**src/rtl/sr_drv_pkg.sv**
```systemverilog
// rtl/sr_drv_pkg.sv - shared encodings and sizing helpers for the SR latch driver
package sr_drv_pkg;

  typedef enum logic [1:0] {
    ST_IDLE   = 2'd0,
    ST_PULSE  = 2'd1,
    ST_GUARD  = 2'd2,
    ST_SETTLE = 2'd3
  } sr_state_e;

  typedef enum logic {
    TGT_CLR = 1'b0,
    TGT_SET = 1'b1
  } sr_tgt_e;

  localparam int PULSE_CYC_DEF  = 2;
  localparam int GUARD_CYC_DEF  = 1;
  localparam int SETTLE_CYC_DEF = 2;

  // Width of the shared phase counter: enough for the longest phase, plus one bit.
  function automatic int cnt_width(input int a, input int b, input int c);
    int m;
    m = a;
    if (b > m) m = b;
    if (c > m) m = c;
    return $clog2(m) + 1;
  endfunction

endpackage

```
**src/rtl/sr_fb_sync.sv**
```systemverilog
// rtl/sr_fb_sync.sv - two-flop synchronizer for one latch feedback bit
module sr_fb_sync (
  input  logic clk,
  input  logic rst_n,
  input  logic i_d,
  output logic o_q
);

  logic r_meta;
  logic r_sync;

  always_ff @(posedge clk or negedge rst_n) begin
    if (!rst_n) begin
      r_meta <= 1'b0;
      r_sync <= 1'b0;
    end else begin
      r_meta <= i_d;
      r_sync <= r_meta;
    end
  end

  assign o_q = r_sync;

endmodule

```
**src/rtl/sr_latch_driver.sv**
```systemverilog
// rtl/sr_latch_driver.sv - drives non-overlapping s/r pulses into an SR latch and verifies readback
module sr_latch_driver
  import sr_drv_pkg::*;
#(
  parameter int PULSE_CYC  = PULSE_CYC_DEF,
  parameter int GUARD_CYC  = GUARD_CYC_DEF,
  parameter int SETTLE_CYC = SETTLE_CYC_DEF
) (
  input  logic clk,
  input  logic rst_n,
  input  logic set_req,
  input  logic clr_req,
  output logic cmd_ready,
  output logic s,
  output logic r,
  input  logic q_fb,
  input  logic q_bar_fb,
  output logic done,
  output logic fault,
  output logic illegal,
  output logic state_q
);

  localparam int CW = cnt_width(PULSE_CYC, GUARD_CYC, SETTLE_CYC);

  localparam logic [CW-1:0] PULSE_LD  = CW'(PULSE_CYC - 1);
  localparam logic [CW-1:0] GUARD_LD  = CW'(GUARD_CYC - 1);
  localparam logic [CW-1:0] SETTLE_LD = CW'(SETTLE_CYC - 1);

  sr_state_e       r_state;
  sr_tgt_e         r_tgt;
  logic [CW-1:0]   r_cnt;
  logic            r_s;
  logic            r_r;
  logic            r_done;
  logic            r_fault;
  logic            r_illegal;
  logic            r_state_q;

  sr_state_e       w_state_nxt;
  sr_tgt_e         w_tgt_nxt;
  logic [CW-1:0]   w_cnt_nxt;
  logic            w_s_nxt;
  logic            w_r_nxt;
  logic            w_done_nxt;
  logic            w_fault_nxt;
  logic            w_illegal_nxt;
  logic            w_state_q_nxt;

  logic            w_q_sync;
  logic            w_qb_sync;
  logic            w_cnt_zero;
  logic            w_tgt_bit;
  logic            w_pass;

  sr_fb_sync u_sync_q (
    .clk   (clk),
    .rst_n (rst_n),
    .i_d   (q_fb),
    .o_q   (w_q_sync)
  );

  sr_fb_sync u_sync_qb (
    .clk   (clk),
    .rst_n (rst_n),
    .i_d   (q_bar_fb),
    .o_q   (w_qb_sync)
  );

  assign w_cnt_zero = (r_cnt == '0);
  assign w_tgt_bit  = (r_tgt == TGT_SET);
  // Equal q/q_bar can never match target/~target, so it falls out as a fault.
  assign w_pass     = (w_q_sync == w_tgt_bit) && (w_qb_sync == ~w_tgt_bit);

  always_ff @(posedge clk or negedge rst_n) begin
    if (!rst_n) begin
      r_state <= ST_IDLE;
      r_tgt   <= TGT_CLR;
      r_cnt   <= '0;
    end else begin
      r_state <= w_state_nxt;
      r_tgt   <= w_tgt_nxt;
      r_cnt   <= w_cnt_nxt;
    end
  end

  always_comb begin
    w_state_nxt   = r_state;
    w_tgt_nxt     = r_tgt;
    w_cnt_nxt     = r_cnt;
    w_s_nxt       = 1'b0;
    w_r_nxt       = 1'b0;
    w_done_nxt    = 1'b0;
    w_fault_nxt   = 1'b0;
    w_illegal_nxt = 1'b0;
    w_state_q_nxt = r_state_q;

    unique case (r_state)
      ST_IDLE: begin
        if (set_req ^ clr_req) begin
          w_tgt_nxt   = set_req ? TGT_SET : TGT_CLR;
          w_state_nxt = ST_PULSE;
          w_cnt_nxt   = PULSE_LD;
          w_s_nxt     = set_req;
          w_r_nxt     = clr_req;
        end else if (set_req && clr_req) begin
          w_illegal_nxt = 1'b1;
        end
      end

      ST_PULSE: begin
        if (w_cnt_zero) begin
          w_state_nxt = ST_GUARD;
          w_cnt_nxt   = GUARD_LD;
        end else begin
          w_cnt_nxt = r_cnt - CW'(1);
          w_s_nxt   = w_tgt_bit;
          w_r_nxt   = ~w_tgt_bit;
        end
      end

      ST_GUARD: begin
        if (w_cnt_zero) begin
          w_state_nxt = ST_SETTLE;
          w_cnt_nxt   = SETTLE_LD;
        end else begin
          w_cnt_nxt = r_cnt - CW'(1);
        end
      end

      ST_SETTLE: begin
        if (w_cnt_zero) begin
          w_state_nxt = ST_IDLE;
          w_done_nxt  = 1'b1;
          w_fault_nxt = ~w_pass;
          if (w_pass) begin
            w_state_q_nxt = w_tgt_bit;
          end
        end else begin
          w_cnt_nxt = r_cnt - CW'(1);
        end
      end

      default: begin
        w_state_nxt = ST_IDLE;
      end
    endcase
  end

  // s/r are registered so the latch never sees combinational glitches.
  always_ff @(posedge clk or negedge rst_n) begin
    if (!rst_n) begin
      r_s       <= 1'b0;
      r_r       <= 1'b0;
      r_done    <= 1'b0;
      r_fault   <= 1'b0;
      r_illegal <= 1'b0;
      r_state_q <= 1'b0;
    end else begin
      r_s       <= w_s_nxt;
      r_r       <= w_r_nxt;
      r_done    <= w_done_nxt;
      r_fault   <= w_fault_nxt;
      r_illegal <= w_illegal_nxt;
      r_state_q <= w_state_q_nxt;
    end
  end

  assign cmd_ready = (r_state == ST_IDLE);
  assign s         = r_s;
  assign r         = r_r;
  assign done      = r_done;
  assign fault     = r_fault;
  assign illegal   = r_illegal;
  assign state_q   = r_state_q;

endmodule

```
**config.mk**
```make
export PLATFORM = ihp-sg13g2
export DESIGN_NAME = sr_latch_driver
export DESIGN_NICKNAME = d
export VERILOG_FILES = /design/src/rtl/sr_drv_pkg.sv /design/src/rtl/sr_fb_sync.sv /design/src/rtl/sr_latch_driver.sv
export SDC_FILE = /design/constraint.sdc
export NUM_CORES = 1
export LEC_CHECK = 0
export BUFFER_PORTS_ARGS = -buffer_cell sg13g2_buf_4
export CAP_MARGIN = 20
export CORE_AREA = 35 35 98 101
export DETAILED_ROUTE_END_ITERATION = 7
export DIE_AREA = 0 0 133 136
export PLACE_DENSITY = 0.47
export SETUP_SLACK_MARGIN = 0.3
export SLEW_MARGIN = 20
export SYNTH_ARGS = -nofsm -noshare
export SYNTH_HDL_FRONTEND = slang
export SYNTH_SLANG_ARGS = --single-unit
```
**constraint.sdc**
```tcl
create_clock -name clk -period 1 [get_ports clk]
set_input_delay 0.1 -clock clk [delete_from_list [all_inputs] [get_ports clk]]
set_output_delay 0.1 -clock clk [all_outputs]
set_load 0.02 [all_outputs]
```
==> impl_metrics.env, run 1 <==
export IMPL_rsz0062_at_grt="yes"
export IMPL_drtIter0Drc=14
export IMPL_viasPerCell=5.35
export IMPL_port_buffer_count=12
export IMPL_cts_root_buf="buf_2"
export IMPL_cap_violations=0
export IMPL_fin_crit_sh=0.752
export IMPL_die_w_um=133
export IMPL_setup_violations=0
export IMPL_drv_fanout=0
export IMPL_maxSlewHeadroom=0.946
export IMPL_rows=16
export IMPL_ff2ff_path_depth=3
export IMPL_synth_area_sq_um=1100
export IMPL_slew_violations=0
export IMPL_grt_use_total=0.0163
export IMPL_chipHeight_um=136
export IMPL_dieArea_sq_um=18100
export IMPL_power_density_nw_per_um2=1320
export IMPL_diodes=0
export IMPL_leakage_nw=154
export IMPL_place_congestion=0.473
export IMPL_ys_seq_area_frac=0.669
export IMPL_syn_avg_cell_area_sq_um=20.0
export IMPL_drcViolationCount=0
export IMPL_crit_path_start_kind="register"
export IMPL_clk_latency_ns=0.19
export IMPL_vias=455
export IMPL_htree_levels=2
export IMPL_fin_skew_ns=0.0148
export IMPL_ys_ff_latch=15
export IMPL_r2r_start="r_state[1]"
export IMPL_first_pass_iters=4
export IMPL_fmax_ghz=1.33
export IMPL_tightest_slew_ns=0.135
export IMPL_final_nets=90
export IMPL_clock_sinks=15
export IMPL_crit_buf_inv=2
export IMPL_n_tap_cell=0
export IMPL_cp_data_arrival_time_ns=0.65
export IMPL_grt_pass1_vias=500
export IMPL_yosys_warnings=1
export IMPL_dp_final_hpwl_um=1420
export IMPL_clk_path_buf_depth=2
export IMPL_cpMaxStageDelayCell="dfrbpq_2"
export IMPL_cp_max_fo=5
export IMPL_path_class="reg2out"
export IMPL_overflow=0
export IMPL_coreArea_sq_um=3800
export IMPL_synth_cell_types=18
export IMPL_min_from="clr_req"
export IMPL_end_kind="output pin"
export IMPL_period_needed_ns=0.752
export IMPL_min_to="illegal"
export IMPL_crit_family="flip-flops"
export IMPL_initial_core_util=0.289
export IMPL_worstHoldPathCells=2
export IMPL_cp_slowest_stage_delay_ns=0.21
export IMPL_ant_nets=0
export IMPL_antenna_found_initial=0
export IMPL_worst_ep_required_time_ns=0.90
export IMPL_hold_viol=0
export IMPL_r2r_end="state_q"
export IMPL_cts_tree="built"
export IMPL_worst_hold_path_type="in2reg"
export IMPL_power_w=0.00194
export IMPL_drive_above_1_share=0.341
export IMPL_crit_path_cell_trace="or2_1 -> inv_4 -> buf_8"
export IMPL_routed_wl_um=1960
export IMPL_grt_start_max_net_pins=9
export IMPL_ir_drop_mv=7.84
export IMPL_syn_to_final_growth_pct=34.0
export IMPL_cts_made_buffers=5
export IMPL_grt_pass1_wl_um=3020
export IMPL_r2r_setup_slack_ns=0.25
export IMPL_postSynthCellCount=55
export IMPL_synthesis_nets=61
export IMPL_setup_tns_ns=0
export IMPL_pin_count=13
export IMPL_status="completed"
export IMPL_wl_per_cell_um=23.0
export IMPL_cts_reportedPaths_clkPinSlew_ns=0.06
[through the flow]
| step | area, sq um | utilization | hold slack, ns | std cells | worst slack, ns |
|---|---|---|---|---|---|
| floorplan | 1110 | - | 0.132 | 55 | 0.286 |
| global placement | 1290 | 0.340 | 0.184 | 68 | 0.238 |
| detailed placement | 1290 | 0.340 | 0.184 | 68 | 0.245 |
| CTS | 1460 | 0.383 | 0.0716 | 85 | 0.237 |
| global route | 1470 | 0.387 | 0.0685 | 85 | 0.188 |
| finish | 1470 | 0.387 | 0.0830 | 85 | 0.248 |
[what timing repair did]
action                                  in CTS  in global routing
endpoints found under the setup margin       6                 10
hold endpoints to repair                     2                  0
pin swaps                                    2                  3
hold buffers                                 2                  0
setup buffers                                7                  0
gates resized for setup                      3                  4
[worst max-delay path by stage]
stage | cells past startpoint | slack (ns) | endpoint | start
after floorplan | 4 | 0.29 | r_cnt[1] | r_state[0]
after global placement | 3 | 0.24 | state_q | r_state[1]
after detailed placement | 3 | 0.24 | state_q | r_state[1]
after CTS | 3 | 0.24 | cmd_ready | r_state[1]
after global routing | 3 | 0.19 | cmd_ready | r_state[1]
final | 3 | 0.25 | cmd_ready | r_state[1]
[metal layers]
metal,GRT usage,vias to the layer above,wire length (um)
Metal3,0.0252,9,825
Metal2,0.0418,192,1100
Metal1,-,254,-
Metal4,0,0,34
Metal5,0,-,0
[power breakdown]
part	switching [W]	total (W)	internal, W
registers	0.0000661	0.00110	0.00103
logic	0.000281	0.000580	0.000298
clock network	0.000139	0.000263	0.000124
[cell usage after synthesis]
master	instances	area [sq um]
nand3_1	2	18.1
nor2b_1	2	18.1
nor2_1	8	58.1
or2_1	2	18.1
mux2_1	1	18.1
o21ai_1	2	18.1
inv_1	8	43.5
a22oi_1	1	10.8
and3_1	1	12.7
xnor2_1	1	14.5
dfrbpq_1	15	735
a221oi_1	2	29.0
nor3_1	4	36.3
or4_1	1	14.5
nand3b_1	1	12.7
xor2_1	1	14.5
a21oi_1	2	18.1
nand2_1	1	7.26
[cells by family after synthesis]
group,after synthesis,share of synthesized area
flip-flops,15,0.669
XOR/XNOR,2,0.0264
buffers and inverters,8,0.0397
AO/OA/AOI/OAI,7,0.0694
multiplexers,1,0.0165
AND/OR/NAND/NOR,22,0.179
[sequential cells by signal, indices dropped and copies added (netlist names)]
| signal | flops |
|---|---|
| r_tgt | 1 |
| done | 1 |
| s | 1 |
| r | 1 |
| illegal | 1 |
| u_sync_q.r_meta | 1 |
| fault | 1 |
| u_sync_q.o_q | 1 |
| u_sync_qb.r_meta | 1 |
| u_sync_qb.o_q | 1 |
| state_q | 1 |
| r_state | 2 |
| r_cnt | 2 |
[cell usage in the layout, fill, tap and decap left out]
cell type,n
a21oi_1,2
inv_2,1
inv_1,7
nor2_2,2
or4_1,1
inv_4,1
dfrbpq_2,5
xnor2_1,1
nand2_1,1
and3_1,1
dlygate4sd3_1,2
buf_2,7
nor3_1,3
or2_1,2
o21ai_1,2
buf_8,1
a22oi_1,1
buf_4,11
nor2_1,6
dfrbpq_1,10
nor3_2,1
mux2_1,1
nand3b_1,1
nor2b_1,2
nand3_1,2
buf_1,8
a221oi_1,2
xor2_1,1
[area by class of cell]
class / count / area (sq um)
fillers: 239 / 2330
flip-flops and latches: 15 / 744
multi-input cells: 32 / 334
repair buffers: 22 / 278
clock buffers: 7 / 59.9
inverters: 8 / 50.8
clock inverters: 1 / 5.44
[worst register-to-register path: stages (launching register included)]
cell	delay, ns
dfrbpq_2	0.21
inv_1	0.06
or4_1	0.21
a221oi_1	0.11
(Power assumes the default switching activity.)
==> run 2: changes to the inputs <==
Clock period 1 ns to 0.8 ns, I/O delays scaled along.
==> run 2 against run 1 <==
Final cell count increased by 7.1%. Worst hold slack got worse by 0.0071 ns. Non-clock buffer count increased by 8. First-iteration DRC count increased to 3.1 times the previous value. Clock skew decreased by 0.0075 ns. Sequential power increased by 25%. Wire length increased by 13%. Global-route usage increased by 0.10 points. Register-to-register slack got worse by 0.21 ns. Total power increased by 38%. Cell area increased by 10%. Clock power increased by 15%.
==> impl_metrics.env, run 2 (synthesized netlist as in run 1, its figures left out) <==
export IMPL_port_buffer_count=12
export IMPL_first_pass_iters=3
export IMPL_maxSlewHeadroom=0.950
export IMPL_cts_root_buf="buf_2"
export IMPL_worst_ep_required_time_ns=0.84
export IMPL_grt_pass1_vias=457
export IMPL_n_tap_cell=0
export IMPL_final_nets=98
export IMPL_min_from="set_req"
export IMPL_period_needed_ns=0.765
export IMPL_crit_path_start_kind="register"
export IMPL_clock_sinks=15
export IMPL_worstHoldPathCells=2
export IMPL_rsz0062_at_grt="yes"
export IMPL_slew_violations=0
export IMPL_r2r_start="r_state[1]"
export IMPL_place_area_sq_um=1320
export IMPL_drcViolationCount=0
export IMPL_fillCellCount=234
export IMPL_cap_violations=0
export IMPL_drtIter0Drc=43
export IMPL_coreArea_sq_um=3800
export IMPL_r2r_setup_slack_ns=0.03
export IMPL_syn_to_final_growth_pct=47.6
export IMPL_diodes=0
export IMPL_fmax_ghz=1.31
export IMPL_finalInstanceArea_sq_um=1620
export IMPL_clk_path_buf_depth=2
export IMPL_finalHoldWorstSlack_ns=0.0758
export IMPL_final_common_cell="buf_1"
export IMPL_cts_tree="built"
export IMPL_grt_pass1_wl_um=3150
export IMPL_cp_max_fo=3
export IMPL_dieArea_sq_um=18100
export IMPL_tightest_slew_ns=0.124
export IMPL_min_to="illegal"
export IMPL_wl_per_cell_um=24.4
export IMPL_path_class="reg2reg"
export IMPL_fin_skew_ns=0.00735
export IMPL_cts_made_buffers=5
export IMPL_routed_wl_um=2220
export IMPL_htree_levels=2
export IMPL_status="completed"
export IMPL_pin_count=13
export IMPL_power_density_nw_per_um2=1660
export IMPL_r2r_end="r_cnt[0]"
export IMPL_viasPerCell=5.35
export IMPL_setup_violations=0
export IMPL_drv_fanout=0
export IMPL_rows=16
export IMPL_reg_top3="r_cnt: 2 flops, r_state: 2 flops"
export IMPL_cp_data_arrival_time_ns=0.81
export IMPL_final_cell_mix="11 x buf_1, 9 x dfrbpq_1, 8 x buf_2, 8 x buf_8"
export IMPL_vias=487
export IMPL_ir_drop_mv=8.85
export IMPL_antenna_found_initial=0
export IMPL_dp_final_hpwl_um=1440
export IMPL_leakage_nw=148
export IMPL_initial_core_util=0.289
export IMPL_ant_nets=0
export IMPL_clk_latency_ns=0.18
export IMPL_ff2ff_path_depth=4
export IMPL_cts_reportedPaths_clkPinSlew_ns=0.05
export IMPL_hold_viol=0
export IMPL_die_w_um=133
export IMPL_overflow=0
export IMPL_fin_crit_sh=0.956
export IMPL_grt_start_max_net_pins=9
export IMPL_worst_hold_path_type="in2reg"
export IMPL_chipHeight_um=136
export IMPL_grt_use_total=0.0173
export IMPL_place_congestion=0.474
export IMPL_drive_above_1_share=0.418
export IMPL_end_kind="register"
==> run 2: cell type report <==
| class | count | area, sq um | area share |
|---|---|---|---|
| clock inverter | 1 | 5.44 | 0.00336 |
| clock buffer | 5 | 45.4 | 0.0280 |
| timing repair buffer | 30 | 415 | 0.256 |
| sequential | 15 | 746 | 0.460 |
| inverter | 8 | 52.6 | 0.0325 |
| multi-input combinational | 32 | 356 | 0.219 |
==> run 2: through the flow <==
| stage | setup WS (ns) | total power, W | util | TNS [ns] | cells |
|---|---|---|---|---|---|
| after floorplan | 0.0861 | 0.00173 | - | 0 | 55 |
| after global placement | 0.0313 | 0.00202 | 0.348 | 0 | 71 |
| after detailed placement | 0.0320 | 0.00201 | 0.348 | 0 | 71 |
| after CTS | 0.0368 | 0.00255 | 0.406 | 0 | 86 |
| after global routing | -0.00291 | 0.00281 | 0.426 | -0.00464 | 91 |
| final | 0.0349 | 0.00268 | 0.426 | 0 | 91 |
==> run 2: per-layer routing <==
layer | vias to the layer above | track usage | routed length, um
Metal1 | 266 | - | -
Metal2 | 209 | 0.0416 | 1220
Metal3 | 12 | 0.0283 | 938
Metal4 | 0 | 0.000761 | 62
Metal5 | - | 0 | 0
==> run 2: worst max path at each step <==
stage / start / endpoint / slack (ns) / depth (start not counted)
2_1_floorplan: r_state[0] / r_cnt[1] / 0.09 / 4
3_3_place_gp: r_state[1] / state_q / 0.03 / 3
3_5_place_dp: r_state[1] / state_q / 0.03 / 3
4_1_cts: r_state[1] / cmd_ready / 0.04 / 3
5_1_grt: r_cnt[1] / state_q / -0.003 / 3
6_report: r_state[1] / r_cnt[0] / 0.03 / 4
==> run 2: worst max-delay path: stages, from the launching register on <==
cell      delay, ns
dfrbpq_2       0.21
or2_1          0.13
buf_1          0.10
nor2_2         0.05
a221oi_1       0.14
==> run 2: power by group <==
group	switching, W	internal, W
clock	0.000174	0.000127
combinational	0.000444	0.000557
sequential	0.0000871	0.00129
total	0.000705	0.00198
==> run 2: timing repair <==
item,CTS,global route
endpoints found under the hold margin,2,0
pin swaps,5,6
gates resized for setup,15,8
setup buffers,7,5
endpoints found under the setup margin,18,18
hold buffers,2,0
==> run 3: changes to the inputs <==
Settings changed: MAX_ROUTING_LAYER from default to Metal4.
==> run 3 against run 2 <==
Clock skew is 0.0015 ns lower. Global-route usage increased by 0.67 points. Register-to-register slack about the same. Worst hold slack got worse by 0.0013 ns. Final cell count did not move. Die area unchanged. Total power hardly changed. Critical endpoint unchanged.
==> impl_metrics.env, run 3 (synthesized netlist as in run 1, its figures left out) <==
export IMPL_switching_share=0.262
export IMPL_crit_path_start_kind="register"
export IMPL_wl_per_cell_um=24.4
export IMPL_cap_violations=0
export IMPL_routed_wl_um=2220
export IMPL_clk_path_buf_depth=2
export IMPL_die_w_um=133
export IMPL_leakage_nw=148
export IMPL_maxSlewHeadroom=0.950
export IMPL_viasPerCell=5.43
export IMPL_combPwrFrac=0.373
export IMPL_fin_crit_sh=0.949
export IMPL_grt_pass1_vias=459
export IMPL_fin_util=0.426
export IMPL_cp_data_arrival_time_ns=0.80
export IMPL_place_congestion=0.581
export IMPL_rsz0062_at_grt="yes"
export IMPL_setup_tns_ns=0
export IMPL_metal4WireLength_um=65
export IMPL_cp_max_fo=3
export IMPL_slew_violations=0
export IMPL_cts_reportedPaths_clkPinSlew_ns=0.05
export IMPL_fmax_ghz=1.32
export IMPL_final_cell_mix="11 x buf_1, 9 x dfrbpq_1, 8 x buf_2, 8 x buf_8"
export IMPL_switchingPower_w=0.000703
export IMPL_drt_metal2_wl_um=1210
export IMPL_power_density_nw_per_um2=1650
export IMPL_worst_ep_required_time_ns=0.84
export IMPL_fin_skew_ns=0.00581
export IMPL_dp_final_hpwl_um=1440
export IMPL_drv_fanout=0
export IMPL_htree_levels=2
export IMPL_drive_above_1_share=0.418
export IMPL_dieArea_sq_um=18100
export IMPL_setup_violations=0
export IMPL_ir_drop_mv=8.80
export IMPL_first_pass_iters=3
export IMPL_status="completed"
export IMPL_period_needed_ns=0.759
export IMPL_grt_pass1_wl_um=3150
export IMPL_reg_top3="r_cnt: 2 flops, r_state: 2 flops"
export IMPL_final_nets=98
export IMPL_diodes=0
export IMPL_drtIter0Drc=30
export IMPL_p_seq_frac=0.514
export IMPL_p_int_w=0.00198
export IMPL_cts_made_buffers=5
export IMPL_grt_use_total=0.0240
export IMPL_antenna_found_initial=0
export IMPL_clock_sinks=15
export IMPL_clk_latency_ns=0.18
export IMPL_end_kind="register"
export IMPL_tightest_slew_ns=0.124
export IMPL_overflow=0
export IMPL_ant_nets=0
export IMPL_port_buffer_count=12
export IMPL_chipHeight_um=136
export IMPL_initial_core_util=0.289
export IMPL_coreArea_sq_um=3800
export IMPL_vias=494
export IMPL_n_tap_cell=0
export IMPL_worst_hold_path_type="in2reg"
export IMPL_worstHoldPathCells=2
export IMPL_grt_start_max_net_pins=9
export IMPL_post_place_ws_ns=0.0320
export IMPL_final_common_cell="buf_1"
export IMPL_layout_cells_non_filler=91
export IMPL_syn_to_final_growth_pct=47.6
export IMPL_rows=16
export IMPL_cts_tree="built"
export IMPL_ff2ff_path_depth=4
export IMPL_pin_count=13
export IMPL_place_inst=71
export IMPL_clkPwrFrac=0.112
export IMPL_setup_ws_ns=0.0408
export IMPL_path_class="reg2reg"
export IMPL_wl_metal3_um=943
export IMPL_drcViolationCount=0
export IMPL_cts_root_buf="buf_2"
export IMPL_hold_viol=0
-- run 3: cell counts in the layout (fill, tap and decap cells not counted) --
Identical to the previous run, type by type.
-- run 3: worst max-delay path, cell delays in order, from the launching register on --
cell and delay (ns):
dfrbpq_2 0.21, or2_1 0.13, buf_1 0.10, nor2_2 0.05
a221oi_1 0.14
-- run 3: final timing paths --
kind                                  from            to  slack, ns
max in group asynchronous            rst_n             r       0.53
min in group asynchronous            rst_n      r_cnt[0]       0.11
min                                set_req       illegal       0.07
max                             r_state[1]      r_cnt[0]       0.04
max reg2reg                     r_state[1]      r_cnt[0]       0.04
min reg2reg                u_sync_q.r_meta  u_sync_q.o_q       0.20
-- run 3: area by class of cell --
| class | instances | area (sq um) |
|---|---|---|
| Multi-Input combinational cell | 32 | 356 |
| Clock inverter | 1 | 5.44 |
| Inverter | 8 | 52.6 |
| Fill cell | 234 | 2180 |
| Sequential cell | 15 | 746 |
| Clock buffer | 5 | 45.4 |
| Timing Repair Buffer | 30 | 415 |
-- run 3: what timing repair did --
action                                  in CTS  in global routing
endpoints found under the setup margin      18                 18
hold buffers                                 2                  0
pin swaps                                    5                  6
gates resized for setup                     15                  8
endpoints found under the hold margin        2                  0
setup buffers                                7                  5
-- run 3: per-stage QoR --
stage | hold slack [ns] | instance area, sq um | total power (W)
finish | 0.0745 | 1620 | 0.00268
global route | 0.0560 | 1620 | 0.00281
CTS | 0.0673 | 1540 | 0.00255
detailed placement | 0.173 | 1320 | 0.00201
global placement | 0.172 | 1320 | 0.00202
floorplan | 0.112 | 1110 | 0.00173
-- run 3: power by group through the flow --
stage	logic (W)	registers, W	clock network (W)
final	0.00100	0.00138	0.000301
after detailed placement	0.000635	0.00137	0
after global routing	0.00108	0.00139	0.000345
after floorplan	0.000313	0.00142	0
after CTS	0.000858	0.00138	0.000310
after global placement	0.000654	0.00137	0
-- run 3: layer usage --
metal / GRT usage / vias up / part of all wire
Metal5: - / - / 0
Metal3: 0.0283 / 12 / 0.43
Metal4: 0.000761 / 0 / 0.029
Metal1: - / 266 / -
Metal2: 0.0416 / 216 / 0.55
